===== src/rtl/rd_credit_arbiter_pkg.sv =====
`default_nettype none
// ============================================================================
//  Module      : rd_credit_arbiter_pkg
//  Description : Shared constants, channel-width helper and the per-channel
//                read request record for the credit-guarded read arbiter.
//  Revision    : 1.0 - initial release
// ============================================================================
package rd_credit_arbiter_pkg;

    // Width of the CCI-P mdata field carried with every read request
    localparam int C_MDATA_W   = 16;
    // Width of a cache-line address (t_ccip_clAddr)
    localparam int C_CL_ADDR_W = 42;
    // Default tag prefix placed above the channel index in mdata
    localparam logic [15:0] C_MDATA_BASE_DEF = 16'hA0;

    // One read engine's request as seen by the arbiter
    typedef struct packed {
        logic                   valid;
        logic [C_CL_ADDR_W-1:0] addr;
    } t_rd_ch_req;

    // Bits needed to carry a channel index; never less than one bit
    function automatic int ch_w(input int n);
        return (n > 1) ? $clog2(n) : 1;
    endfunction

endpackage
`default_nettype wire


===== src/rtl/rr_arbiter.sv =====
`default_nettype none
// ============================================================================
//  Module      : rr_arbiter
//  Description : One-hot round-robin arbiter. The search starts at the
//                pointer and wraps at N; the pointer moves to the slot after
//                the winner only when something is granted.
//  Revision    : 1.0 - initial release
//  Ports       : clk    in  clock
//                rst_n  in  asynchronous reset, active low
//                i_req  in  N request lines
//                o_gnt  out N one-hot grant (combinational)
// ============================================================================
module rr_arbiter
    import rd_credit_arbiter_pkg::*;
#(
    parameter int N = 4
) (
    input  logic         clk,
    input  logic         rst_n,
    input  logic [N-1:0] i_req,
    output logic [N-1:0] o_gnt
);

    localparam int PTR_W = ch_w(N);

    logic [PTR_W-1:0] r_ptr;
    logic [PTR_W-1:0] w_ptr_d;
    logic             w_any;

    // (base + off) mod N for base < N and off <= N
    function automatic int wrap_idx(input int base, input int off);
        int s;
        s = base + off;
        if (s >= N) s = s - N;
        return s;
    endfunction

    always_comb begin
        w_any   = 1'b0;
        o_gnt   = '0;
        w_ptr_d = r_ptr;
        for (int i = 0; i < N; i++) begin
            if (!w_any && i_req[PTR_W'(wrap_idx(int'(r_ptr), i))]) begin
                o_gnt[PTR_W'(wrap_idx(int'(r_ptr), i))] = 1'b1;
                w_ptr_d = PTR_W'(wrap_idx(int'(r_ptr), i + 1));
                w_any   = 1'b1;
            end
        end
    end

    always_ff @(posedge clk or negedge rst_n) begin
        if (!rst_n) begin
            r_ptr <= '0;
        end else if (w_any) begin
            r_ptr <= w_ptr_d;
        end
    end

endmodule
`default_nettype wire


===== src/rtl/rd_credit_arbiter.sv =====
`default_nettype none
// ============================================================================
//  Module      : rd_credit_arbiter
//  Description : Multi-channel read-request arbiter for fiu.c0Tx. Tags mdata
//                with the channel, counts in-flight reads per channel, routes
//                c0Rx read responses back and stalls a channel whose in-flight
//                reads plus response-FIFO fill could overflow that FIFO.
//  Revision    : 1.0 - initial release
//  Ports       : clk, reset_n           clock, async active-low reset
//                enable                 grants allowed
//                req_valid/addr/ready   per-channel request handshake
//                fifo_count             per-channel response FIFO fill
//                tx_alm_full            c0Tx back-pressure
//                tx_valid/addr/mdata    registered read request to c0Tx
//                rx_rsp, rx_mdata       c0Rx read-response indication
//                rsp_valid, rsp_ch      registered response routing
//                busy                   reads in flight or request pending
//                err_underflow          sticky response-without-request flag
// ============================================================================
module rd_credit_arbiter
    import rd_credit_arbiter_pkg::*;
#(
    parameter int          NUM_CH     = 4,
    parameter int          ADDR_W     = 42,
    parameter int          CNT_W      = 16,
    parameter int          FIFO_DEPTH = 512,
    parameter int          ALM_BUFFER = 16,
    parameter logic [15:0] MDATA_BASE = C_MDATA_BASE_DEF
) (
    input  logic                      clk,
    input  logic                      reset_n,
    input  logic                      enable,
    input  logic [NUM_CH-1:0]         req_valid,
    input  logic [NUM_CH*ADDR_W-1:0]  req_addr,
    output logic [NUM_CH-1:0]         req_ready,
    input  logic [NUM_CH*CNT_W-1:0]   fifo_count,
    input  logic                      tx_alm_full,
    output logic                      tx_valid,
    output logic [ADDR_W-1:0]         tx_addr,
    output logic [C_MDATA_W-1:0]      tx_mdata,
    input  logic                      rx_rsp,
    input  logic [C_MDATA_W-1:0]      rx_mdata,
    output logic                      rsp_valid,
    output logic [ch_w(NUM_CH)-1:0]   rsp_ch,
    output logic                      busy,
    output logic                      err_underflow
);

    localparam int CH_W  = ch_w(NUM_CH);
    localparam int TAG_W = C_MDATA_W - CH_W;

    localparam logic [CNT_W:0]     c_risk_thr = (CNT_W+1)'(FIFO_DEPTH - ALM_BUFFER);
    localparam logic [TAG_W-1:0]   c_tag      = MDATA_BASE[TAG_W-1:0];
    localparam logic [CH_W:0]      c_num_ch   = (CH_W+1)'(NUM_CH);

    localparam logic [0:0] c_st_idle = 1'b0;
    localparam logic [0:0] c_st_busy = 1'b1;

    if (ALM_BUFFER < 4) begin : g_alm_check
        $error("rd_credit_arbiter: ALM_BUFFER must be at least 4");
    end

    logic [NUM_CH-1:0] w_elig;
    logic [NUM_CH-1:0] w_gnt;
    logic [NUM_CH-1:0] w_risk;
    logic [NUM_CH-1:0] w_dec;
    logic [NUM_CH-1:0] w_uflow;
    logic [NUM_CH-1:0] w_cnt_nz_d;
    logic [CH_W-1:0]   w_gnt_idx;
    logic [ADDR_W-1:0] w_gnt_addr;
    logic [CH_W-1:0]   w_rx_ch;
    logic              w_rx_hit;
    logic              w_gate;
    logic              w_busy_d;
    logic [0:0]        w_state_d;

    logic                 r_tx_valid;
    logic [ADDR_W-1:0]    r_tx_addr;
    logic [C_MDATA_W-1:0] r_tx_mdata;
    logic                 r_rsp_valid;
    logic [CH_W-1:0]      r_rsp_ch;
    logic                 r_err;
    logic [0:0]           r_state;

    // reset_n is part of the gate so req_ready reads 0 while reset is held,
    // even when the engines keep their requests asserted.
    assign w_gate = reset_n & enable & ~tx_alm_full;
    assign w_elig = {NUM_CH{w_gate}} & req_valid & ~w_risk;

    rr_arbiter #(.N(NUM_CH)) u_rr (
        .clk   (clk),
        .rst_n (reset_n),
        .i_req (w_elig),
        .o_gnt (w_gnt)
    );

    assign req_ready = w_gnt;

    always_comb begin
        w_gnt_idx  = '0;
        w_gnt_addr = '0;
        for (int i = 0; i < NUM_CH; i++) begin
            if (w_gnt[i]) begin
                w_gnt_idx  = CH_W'(i);
                w_gnt_addr = req_addr[i*ADDR_W +: ADDR_W];
            end
        end
    end

    // Responses carrying any other mdata (control reads etc.) are not ours.
    assign w_rx_ch  = rx_mdata[CH_W-1:0];
    assign w_rx_hit = rx_rsp && (rx_mdata[C_MDATA_W-1:CH_W] == c_tag) &&
                      ({1'b0, w_rx_ch} < c_num_ch);

    for (genvar c = 0; c < NUM_CH; c++) begin : g_ch
        logic [CNT_W-1:0] r_cnt;
        logic [CNT_W-1:0] w_cnt_d;
        logic [CNT_W:0]   r_s1;
        logic             r_risk;

        assign w_dec[c]   = w_rx_hit && (w_rx_ch == CH_W'(c));
        assign w_uflow[c] = w_dec[c] && !w_gnt[c] && (r_cnt == '0);

        // Grant and response on the same channel cancel out.
        always_comb begin
            w_cnt_d = r_cnt;
            if (w_gnt[c] && !w_dec[c]) begin
                w_cnt_d = r_cnt + CNT_W'(1);
            end else if (!w_gnt[c] && w_dec[c] && (r_cnt != '0)) begin
                w_cnt_d = r_cnt - CNT_W'(1);
            end
        end

        assign w_cnt_nz_d[c] = (w_cnt_d != '0);
        assign w_risk[c]     = r_risk;

        // Two-stage risk pipeline; ALM_BUFFER absorbs grants issued while a
        // new count is still travelling toward r_risk.
        always_ff @(posedge clk or negedge reset_n) begin
            if (!reset_n) begin
                r_cnt  <= '0;
                r_s1   <= '0;
                r_risk <= 1'b0;
            end else begin
                r_cnt  <= w_cnt_d;
                r_s1   <= {1'b0, r_cnt} + {1'b0, fifo_count[c*CNT_W +: CNT_W]};
                r_risk <= (r_s1 > c_risk_thr);
            end
        end
    end

    assign w_busy_d = (|w_gnt) | (|w_cnt_nz_d);

    always_comb begin
        w_state_d = r_state;
        case (r_state)
            c_st_idle: if (w_busy_d)  w_state_d = c_st_busy;
            c_st_busy: if (!w_busy_d) w_state_d = c_st_idle;
            default:                  w_state_d = c_st_idle;
        endcase
    end

    always_ff @(posedge clk or negedge reset_n) begin
        if (!reset_n) begin
            r_tx_valid  <= 1'b0;
            r_tx_addr   <= '0;
            r_tx_mdata  <= '0;
            r_rsp_valid <= 1'b0;
            r_rsp_ch    <= '0;
            r_err       <= 1'b0;
            r_state     <= c_st_idle;
        end else begin
            r_tx_valid <= |w_gnt;
            if (|w_gnt) begin
                r_tx_addr  <= w_gnt_addr;
                r_tx_mdata <= {c_tag, w_gnt_idx};
            end
            r_rsp_valid <= w_rx_hit;
            if (w_rx_hit) begin
                r_rsp_ch <= w_rx_ch;
            end
            r_err   <= r_err | (|w_uflow);
            r_state <= w_state_d;
        end
    end

    assign tx_valid      = r_tx_valid;
    assign tx_addr       = r_tx_addr;
    assign tx_mdata      = r_tx_mdata;
    assign rsp_valid     = r_rsp_valid;
    assign rsp_ch        = r_rsp_ch;
    assign err_underflow = r_err;
    assign busy          = (r_state == c_st_busy);

endmodule
`default_nettype wire


===== config.mk =====
export PLATFORM = asap7
export DESIGN_NAME = rd_credit_arbiter
export DESIGN_NICKNAME = d
export VERILOG_FILES = /design/src/rtl/rd_credit_arbiter_pkg.sv /design/src/rtl/rr_arbiter.sv /design/src/rtl/rd_credit_arbiter.sv
export SDC_FILE = /design/constraint.sdc
export NUM_CORES = 1
export LEC_CHECK = 0
export BUFFER_PORTS_ARGS = -buffer_cell BUFx3_ASAP7_75t_R
export CAP_MARGIN = 5
export CORE_UTILIZATION = 35
export CORNER = BC
export DETAILED_ROUTE_END_ITERATION = 16
export PLACE_DENSITY = 0.64
export RECOVER_POWER = 25
export REMOVE_ABC_BUFFERS = 1
export SYNTH_ARGS = -nofsm -noshare
export SYNTH_HDL_FRONTEND = slang
export SYNTH_SLANG_ARGS = --single-unit

===== constraint.sdc =====
# times in ps, capacitances in fF
create_clock -name clk -period 510 [get_ports clk]
set_input_delay 127.5 -clock clk [delete_from_list [all_inputs] [get_ports clk]]
set_output_delay 127.5 -clock clk [all_outputs]
set_load 0.5 [all_outputs]

==> out/results.ini, run 1 <==
[outcome]
status = complete, but fails checks
violations = capacitance limit, slew limit

[synthesis]
synth_area_leaders = DFFASRHQNx1 39%, XNOR2x2 11%, INVx1 5.5%, NAND2x1 4.2%, MAJx2 3.8%
yosysUniqueCellTypes = 42
avgSynthCellArea_um2 = 0.139
synth_seq_area_share = 0.394
async_flop_share = 1.00
synth.top_cell.area_share = 0.394
synth-main-ff-cell = DFFASRHQNx1
synth-seq-cells = 188
synth_common_cells = 226 x INVx1, 188 x DFFASRHQNx1, 126 x XNOR2x2, 87 x NAND2x1, 75 x BUFx2
synth_top_cell_by_area = DFFASRHQNx1
synthMostInstantiatedCell = INVx1
syn_area_um2 = 181
yosys_warnings = 1
syn_inst = 1298

[floorplan]
core_um2 = 508
fp.dieH_um = 24.7
initial_core_util = 0.356
die_x_um = 24.7
row_count = 83
ioPinCount = 325
die_area_um2 = 612

[clocking]
htreeDepth = 4
cts_setup_buffers = 0
path_clk_slew_ps = 11
clockBufferDepth = 2
clk_latency_ps = 65
cts_hold_buffers = 0
clkSinkCount = 188
cts_root_buf = BUFx8
cts_tree = done
cts_buffers = 17
cts_resized = 0

[grt]
grt_pass1_wl_um = 6120
grt_overflow = 0
track_usage = 0.0785
grt_pass1_vias = 11900
grt_max_degree = 100

[detailed_routing]
route.m4.wl_um = 418
drt-m2-wl_um = 1580
routedWlPerCell_um = 2.14
drt-vias-per-instance = 7.02
wl_um = 3970
vias = 13000
top_layer_used = M5
drtPass1Iterations = 4
dr_wl_m3_um = 1800
route.detailed.drc = 0
drt_iter0_markers = 328
drtAntennaViolNets = 0

[sta]
finalCritPeriodShare = 0.875
fmax_mhz = 2240
hold_ws_ps = 41.6
maxSlewViolCount = 100
rsz0062_at_grt = false
tightest_slew_ps = 455
min_period_ps = 446
hold_viol = 0
finalSetupViolations = 0
relSlewSlack = -0.422
finClkSkew_ps = 9.71

[critical_path]
end_kind = flip-flop
arrival_ps = 491
worstSetupStartpointType = flip-flop
critPathRequiredTime_ps = 555
crit_type = reg -> reg
path_max_fanout = 9

[hold_path]
hp-class = reg -> reg

[pwr]
power_mw = 1.31
powerDensity_mw_per_mm2 = 6040
p_leak_nw = 136
ir_drop_v = 0.00291

[finish]
drive_above_1_share = 0.391
finalInstanceArea_um2 = 217
fillers = 2541
syn2layout_area_growth_pct = 20.0
n_antenna_cell = 0
num-nets-final = 1945

[place]
portBuffers = 225
dpl.hpwl_um = 3110
place_area_um2 = 210
gp_congestion = 0.582

[run]
max-cap-violations = 1

kinds of logic after synthesis:
logic type	Yosys count	synth area share
simple gates	366	0.190
other cells	2	0.000483
buf+inv	303	0.0858
compound gates	227	0.148
fa+ha+maj	64	0.0508
flops	188	0.394
xor+xnor	148	0.131
registers in the layout, summed over array words and instances, names as in the netlist:
| register | count |
|---|---|
| g_ch.r_cnt | 64 |
| g_ch.r_risk | 4 |
| err_underflow | 1 |
| tx_mdata | 2 |
| tx_addr | 42 |
| g_ch.r_s1 | 68 |
| rsp_valid | 1 |
| u_rr.r_ptr | 2 |
| rsp_ch | 2 |
| tx_valid | 1 |
| busy | 1 |
layout make-up:
type                       count  area (µm²)  share of cell area
sequential                   188        71.3               0.328
inverter                     226        9.89              0.0455
tie                          203        8.88              0.0409
timing repair buffer         236        20.7              0.0953
clock inverter                10        1.34             0.00617
clock buffer                  22        6.15              0.0283
multi-input combinational    805        94.2               0.434
tap                          166        4.84              0.0223
power by group:
| group | internal (mW) | switching, mW | total, mW |
|---|---|---|---|
| clock network | 0.357 | 0.243 | 0.600 |
| logic | 0.122 | 0.0910 | 0.213 |
| registers | 0.487 | 0.0120 | 0.499 |
critical path, cell delays in order (launching register included):
cell         delay, ps
DFFASRHQNx1         63
INVx1               21
AND2x2              20
FAx1                19
INVx1               11
MAJx2               18
MAJx2               18
FAx1                18
MAJx2               27
MAJx2               22
MAJx2               22
OA221x2             27
OR3x1               20
AO32x1              25
OA21x2              15
FAx1                25
XNOR2x2             32
XNOR2x2             20
placed cells by master (no fill, tap or decap), types with 4 or more instances in the layout:
master       instances
BUFx16f             16
OA22x2               5
AO222x2              5
OA211x2             54
AO22x1               6
BUFx2                7
AOI211x1             7
TIEHIx1            188
INVx3                4
AND3x1              52
AO32x1              11
AND5x1              19
INVx1              226
OR4x1               26
AOI21x1              9
NAND2x1             86
OR5x1               24
AO21x1              38
OR2x2               19
XNOR2x2            126
MAJx2               53
BUFx3              228
DFFASRHQNx1        188
XOR2x2              19
AO221x1              8
NOR2x1              22
TIELOx1             15
OA21x2              58
AND4x1              24
OR3x1               45
AO211x2              5
OAI21x1             12
AND2x2              43
FAx1                11
per-stage QoR:
stage                     utilization  cells  worst slack [ps]  setup TNS, ps
after CTS                       0.428   1856              63.4              0
final                           0.427   1856              63.8              0
after detailed placement        0.413   1824              15.1              0
after global placement          0.413   1824              15.5              0
after global routing            0.427   1856              54.5              0
after floorplan                     -   1422              -101           -310
per-layer routing:
metal | up-vias | track usage
M6 | 0 | 0
M1 | 4882 | -
M7 | - | 0
M4 | 115 | 0.0290
M3 | 823 | 0.144
M5 | 0 | 0.0276
M2 | 7218 | 0.188
worst paths after layout:
kind                                        from  cells after the start  slack (ps)               end
max in group asynchronous                reset_n                      3         249   g_ch[0].r_s1[0]
worst min-delay path                   rsp_ch[1]                      1          42         rsp_ch[1]
worst min register to register         rsp_ch[1]                      1          42         rsp_ch[1]
worst max register to register  g_ch[0].r_cnt[0]                     17          64  g_ch[0].r_s1[14]
min in group asynchronous                reset_n                      1          64    g_ch[3].r_risk
worst max-delay path            g_ch[0].r_cnt[0]                     17          64  g_ch[0].r_s1[14]
Power figures use the tool's default switching activity.
==> run 2: changes to the inputs <==
==> constraint.sdc (replaced) <==
# times in ps, capacitances in fF
create_clock -name clk -period 510 [get_ports clk]
set_input_delay 127.5 -clock clk [delete_from_list [all_inputs] [get_ports clk]]
set_output_delay 127.5 -clock clk [all_outputs]
set_load 10 [all_outputs]
==> run 2 against run 1 <==
The run still ends with capacitance limit, slew limit unresolved; cell area grew 0.48%; setup slack better by 3.8 ps; register-to-register slack gained 24 ps; total power rose by 4.7%; final cell count is essentially flat; sequential share of layout area down 0.16 points; sequential cell count did not move; clock skew shrank 3.0 ps; critical endpoint is now req_ready[1]; largest cell class unchanged; largest power group unchanged.
==> out/results.ini, run 2 (same netlist as run 1, synthesis figures left out) <==
[outcome]
status = complete, but fails checks
violations = capacitance limit, slew limit

[grt]
grt_overflow = 0
grt_max_degree = 127
grt_pass1_wl_um = 6080
grt_pass1_vias = 11800
track_usage = 0.0777

[sta]
fin_tns_setup_ps = 0
maxSlewViolCount = 127
finalSetupViolations = 0
hold_viol = 0
relSlewSlack = -0.298
finalCritPeriodShare = 0.867
rsz0062_at_grt = false
fmax_mhz = 2260
finClkSkew_ps = 6.70
min_period_ps = 442
tightest_slew_ps = 415
fin_ws_ps = 67.6

[pwr]
power_mw = 1.37
p_leak_nw = 137
powerDensity_mw_per_mm2 = 6290
ir_drop_v = 0.00282

[place]
gp_congestion = 0.582
dpl.hpwl_um = 3100
portBuffers = 225
place_area_um2 = 210
pre_cts_ws_ps = 14.2

[floorplan]
die_x_um = 24.7
initial_core_util = 0.356
core_um2 = 508
row_count = 83
ioPinCount = 325
fp.dieH_um = 24.7
die_area_um2 = 612

[clocking]
cts_root_buf = BUFx8
clockBufferDepth = 2
cts_hold_buffers = 0
cts_tree = done
clk_latency_ps = 64
htreeDepth = 4
cts_buffers = 17
cts_resized = 0
path_clk_slew_ps = 11
cts_setup_buffers = 0
clkSinkCount = 188

[hold_path]
hp-class = reg -> reg
holdCritStartpoint = rsp_ch[1]

[critical_path]
cpPeakStageDelay_ps = 36
end_kind = output pin
startpoint = reset_n
crit_family = buffers and inverters
critPathRequiredTime_ps = 383
cp-endpoint = req_ready[1]
arrival_ps = 315
worstSetupStartpointType = primary input
path_max_fanout = 10
ff2ff_setup_slack_ps = 88
crit_chain = BUFx4 > NAND2x1 > OR3x1 > AO21x1 > NAND2x2 > INVx1 > BUFx3 > BUFx3
cpMostUsedCell = BUFx3
rr_startpoint = g_ch[0].r_cnt[1]
ff2ff_path_depth = 16
worst-path-stages = 8
crit_type = in -> out
cpMaxStageDelayCell = OR3x1
rr_endpoint = g_ch[0].r_s1[14]
worst-path-buf-inv = 4

[detailed_routing]
routedWlPerCell_um = 2.12
drtPass1Iterations = 4
drtAntennaViolNets = 0
wl_um = 3930
route.detailed.drc = 0
drt_iter0_markers = 265
vias = 13000
drt-vias-per-instance = 6.97

[finish]
n_antenna_cell = 0
final_cell_mix = 226 x INVx1, 226 x BUFx3, 188 x DFFASRHQNx1, 188 x TIEHIx1, 126 x XNOR2x2
regMostFlops = g_ch.r_s1
drive_above_1_share = 0.391
finalInstanceArea_um2 = 218
syn2layout_area_growth_pct = 20.6
fillers = 2500
largest_reg_flops = 68
num-nets-final = 1946

[run]
max-cap-violations = 1

==> run 2: cell count changes in the layout (fill, tap and decap cells not counted), sizes merged <==
cell,previous run,this run
BUF,258,256
CKINVDC,2,6
INV,234,233
==> run 2: power breakdown <==
part / internal, mW / total (mW) / leakage [nW] / switching, mW
Combinational: 0.122 / 0.261 / 107 / 0.139
Clock: 0.348 / 0.613 / 7.00 / 0.265
Sequential: 0.488 / 0.499 / 23.0 / 0.0115
==> run 2: worst min path at each step <==
stage	slack, ps	end	depth (start not counted)
global route	42	rsp_ch[1]	1
finish	42	rsp_ch[1]	1
global placement	41	rsp_ch[1]	1
floorplan	37	rsp_ch[1]	1
CTS	42	rsp_ch[1]	1
detailed placement	41	rsp_ch[1]	1
==> run 2: area by class of cell <==
| cell class | count | area (µm²) | area share |
|---|---|---|---|
| tie cells | 203 | 8.88 | 0.0407 |
| clock buffers | 19 | 5.77 | 0.0264 |
| flip-flops and latches | 188 | 71.3 | 0.326 |
| well taps | 166 | 4.84 | 0.0222 |
| multi-input cells | 805 | 94.2 | 0.432 |
| repair buffers | 237 | 20.7 | 0.0950 |
| clock inverters | 13 | 2.71 | 0.0124 |
| inverters | 226 | 9.89 | 0.0453 |
==> run 2: per-stage QoR <==
| step | utilization | instances | hold slack [ps] |
|---|---|---|---|
| floorplan | - | 1422 | 36.9 |
| global placement | 0.413 | 1825 | 40.6 |
| detailed placement | 0.413 | 1825 | 41.4 |
| CTS | 0.430 | 1857 | 41.7 |
| global route | 0.430 | 1857 | 42.2 |
| finish | 0.430 | 1857 | 42.4 |
==> run 2: per-layer routing <==
metal,wire length [µm],part of all wire,track usage
M2,1540,0.39,0.185
M3,1760,0.45,0.141
M4,446,0.11,0.0296
M5,183,0.047,0.0290
M6,1,0.00025,0
M7,0,0,0
==> run 3: changes to the inputs <==
==> constraint.sdc (replaced) <==
# times in ps, capacitances in fF
create_clock -name clk -period 565 [get_ports clk]
set_input_delay 141.25 -clock clk [delete_from_list [all_inputs] [get_ports clk]]
set_output_delay 141.25 -clock clk [all_outputs]
set_load 10 [all_outputs]
==> run 3 against run 2 <==
The run still ends with capacitance limit, slew limit unresolved; register-to-register slack improved by 34 ps; critical endpoint unchanged; critical path depth unchanged; total power decreased by 12%; die area is the same; clock power down 14%; global-route usage barely moved; hold slack got worse by 2.7 ps; largest cell class unchanged.
==> out/results.ini, run 3 (same netlist as run 1, synthesis figures left out) <==
[outcome]
status = complete, but fails checks
violations = capacitance limit, slew limit

[floorplan]
initial_core_util = 0.356
ioPinCount = 325
fp.dieH_um = 24.7
core_um2 = 508
die_area_um2 = 612
die_x_um = 24.7
row_count = 83

[clocking]
cts_buffers = 17
clockBufferDepth = 2
cts_hold_buffers = 0
htreeDepth = 4
clk_latency_ps = 63
cts_root_buf = BUFx8
path_clk_slew_ps = 11
cts_setup_buffers = 0
clkSinkCount = 188
cts_tree = done
cts_resized = 0

[detailed_routing]
drtPass1Iterations = 4
drt-vias-per-instance = 6.95
route.detailed.drc = 0
vias = 12900
drtAntennaViolNets = 0
drt_iter0_markers = 307
wl_um = 3920
routedWlPerCell_um = 2.12

[sta]
finClkSkew_ps = 5.83
finalCritPeriodShare = 0.833
tightest_slew_ps = 440
relSlewSlack = -0.376
hold_viol = 0
hold_ws_ps = 39.7
rsz0062_at_grt = false
finalSetupViolations = 0
fin_tns_setup_ps = 0
maxSlewViolCount = 135
min_period_ps = 470
fmax_mhz = 2130

[critical_path]
rr_startpoint = g_ch[0].r_cnt[0]
worstSetupStartpointType = primary input
ff2ff_path_depth = 17
crit_chain = BUFx2 > NAND2x1 > OR3x1 > AO21x1 > NAND2x2 > INVx1 > BUFx3 > BUFx3
end_kind = output pin
crit_type = in -> out
arrival_ps = 329
critPathRequiredTime_ps = 424
rr_endpoint = g_ch[0].r_s1[14]
path_max_fanout = 10
cpMostUsedCell = BUFx3
cpMaxStageDelayCell = OR3x1
crit_family = buffers and inverters
worst-path-buf-inv = 4
cpPeakStageDelay_ps = 36
ff2ff_setup_slack_ps = 122

[pwr]
ir_drop_v = 0.00209
p_leak_nw = 136
powerDensity_mw_per_mm2 = 5620
power_mw = 1.21

[hold_path]
worstHoldPathCells = 1
hp-class = reg -> reg
holdCritStartpoint = rsp_ch[1]
min_to = rsp_ch[1]

[finish]
regMostFlops = g_ch.r_s1
num-nets-final = 1941
final_cell_mix = 226 x INVx1, 224 x BUFx3, 188 x DFFASRHQNx1, 188 x TIEHIx1, 126 x XNOR2x2
n_antenna_cell = 0
regArea_um2 = 71.3
mostFrequentLayoutCell = INVx1
multi_input_area_um2 = 94.2
syn2layout_area_growth_pct = 19.4
drive_above_1_share = 0.389
largest_reg_flops = 68
post-route-util = 0.425
fillers = 2523

[grt]
grt_overflow = 0
grt_pass1_vias = 11900
grt_max_degree = 135
track_usage = 0.0774
grt_pass1_wl_um = 6060

[run]
max-cap-violations = 1

[place]
portBuffers = 225
dpl.hpwl_um = 3080
gp_congestion = 0.585

-- run 3: per-stage QoR --
stage	worst slack (ps)	area [µm²]	instances
2_1_floorplan	-97.4	184	1422
3_3_place_gp	55.2	210	1820
3_5_place_dp	52.8	210	1820
4_1_cts	94.0	216	1851
5_1_grt	84.0	216	1851
6_report	94.6	216	1851
-- run 3: layer usage --
layer / up-vias / track usage / wire length (µm)
M1: 4875 / - / -
M2: 7108 / 0.181 / 1510
M3: 767 / 0.144 / 1790
M4: 114 / 0.0307 / 449
M5: 0 / 0.0272 / 167
M6: 0 / 0 / 0
M7: - / 0 / 0
-- run 3: how the worst max path moves through the flow --
stage,start,slack [ps],depth (start not counted),end
6_report,reset_n,95,8,req_ready[1]
5_1_grt,reset_n,84,8,req_ready[1]
4_1_cts,reset_n,94,8,req_ready[1]
3_5_place_dp,rx_mdata[6],53,11,busy
3_3_place_gp,rx_mdata[6],55,11,busy
2_1_floorplan,reset_n,-97,11,busy
-- run 3: area by class of cell --
type / count / area share
Multi-Input combinational cell: 805 / 0.436
Sequential cell: 188 / 0.330
Timing Repair Buffer: 232 / 0.0937
Inverter: 226 / 0.0457
Tie cell: 203 / 0.0411
Clock buffer: 20 / 0.0270
Tap cell: 166 / 0.0224
Clock inverter: 11 / 0.00465
-- run 3: where the power goes --
| part | total (mW) | internal, mW | switching, mW | leakage [nW] |
|---|---|---|---|---|
| clock | 0.527 | 0.309 | 0.219 | 6.64 |
| combinational | 0.235 | 0.110 | 0.125 | 106 |
| sequential | 0.451 | 0.441 | 0.0107 | 23.0 |
| total | 1.21 | 0.859 | 0.354 | 136 |
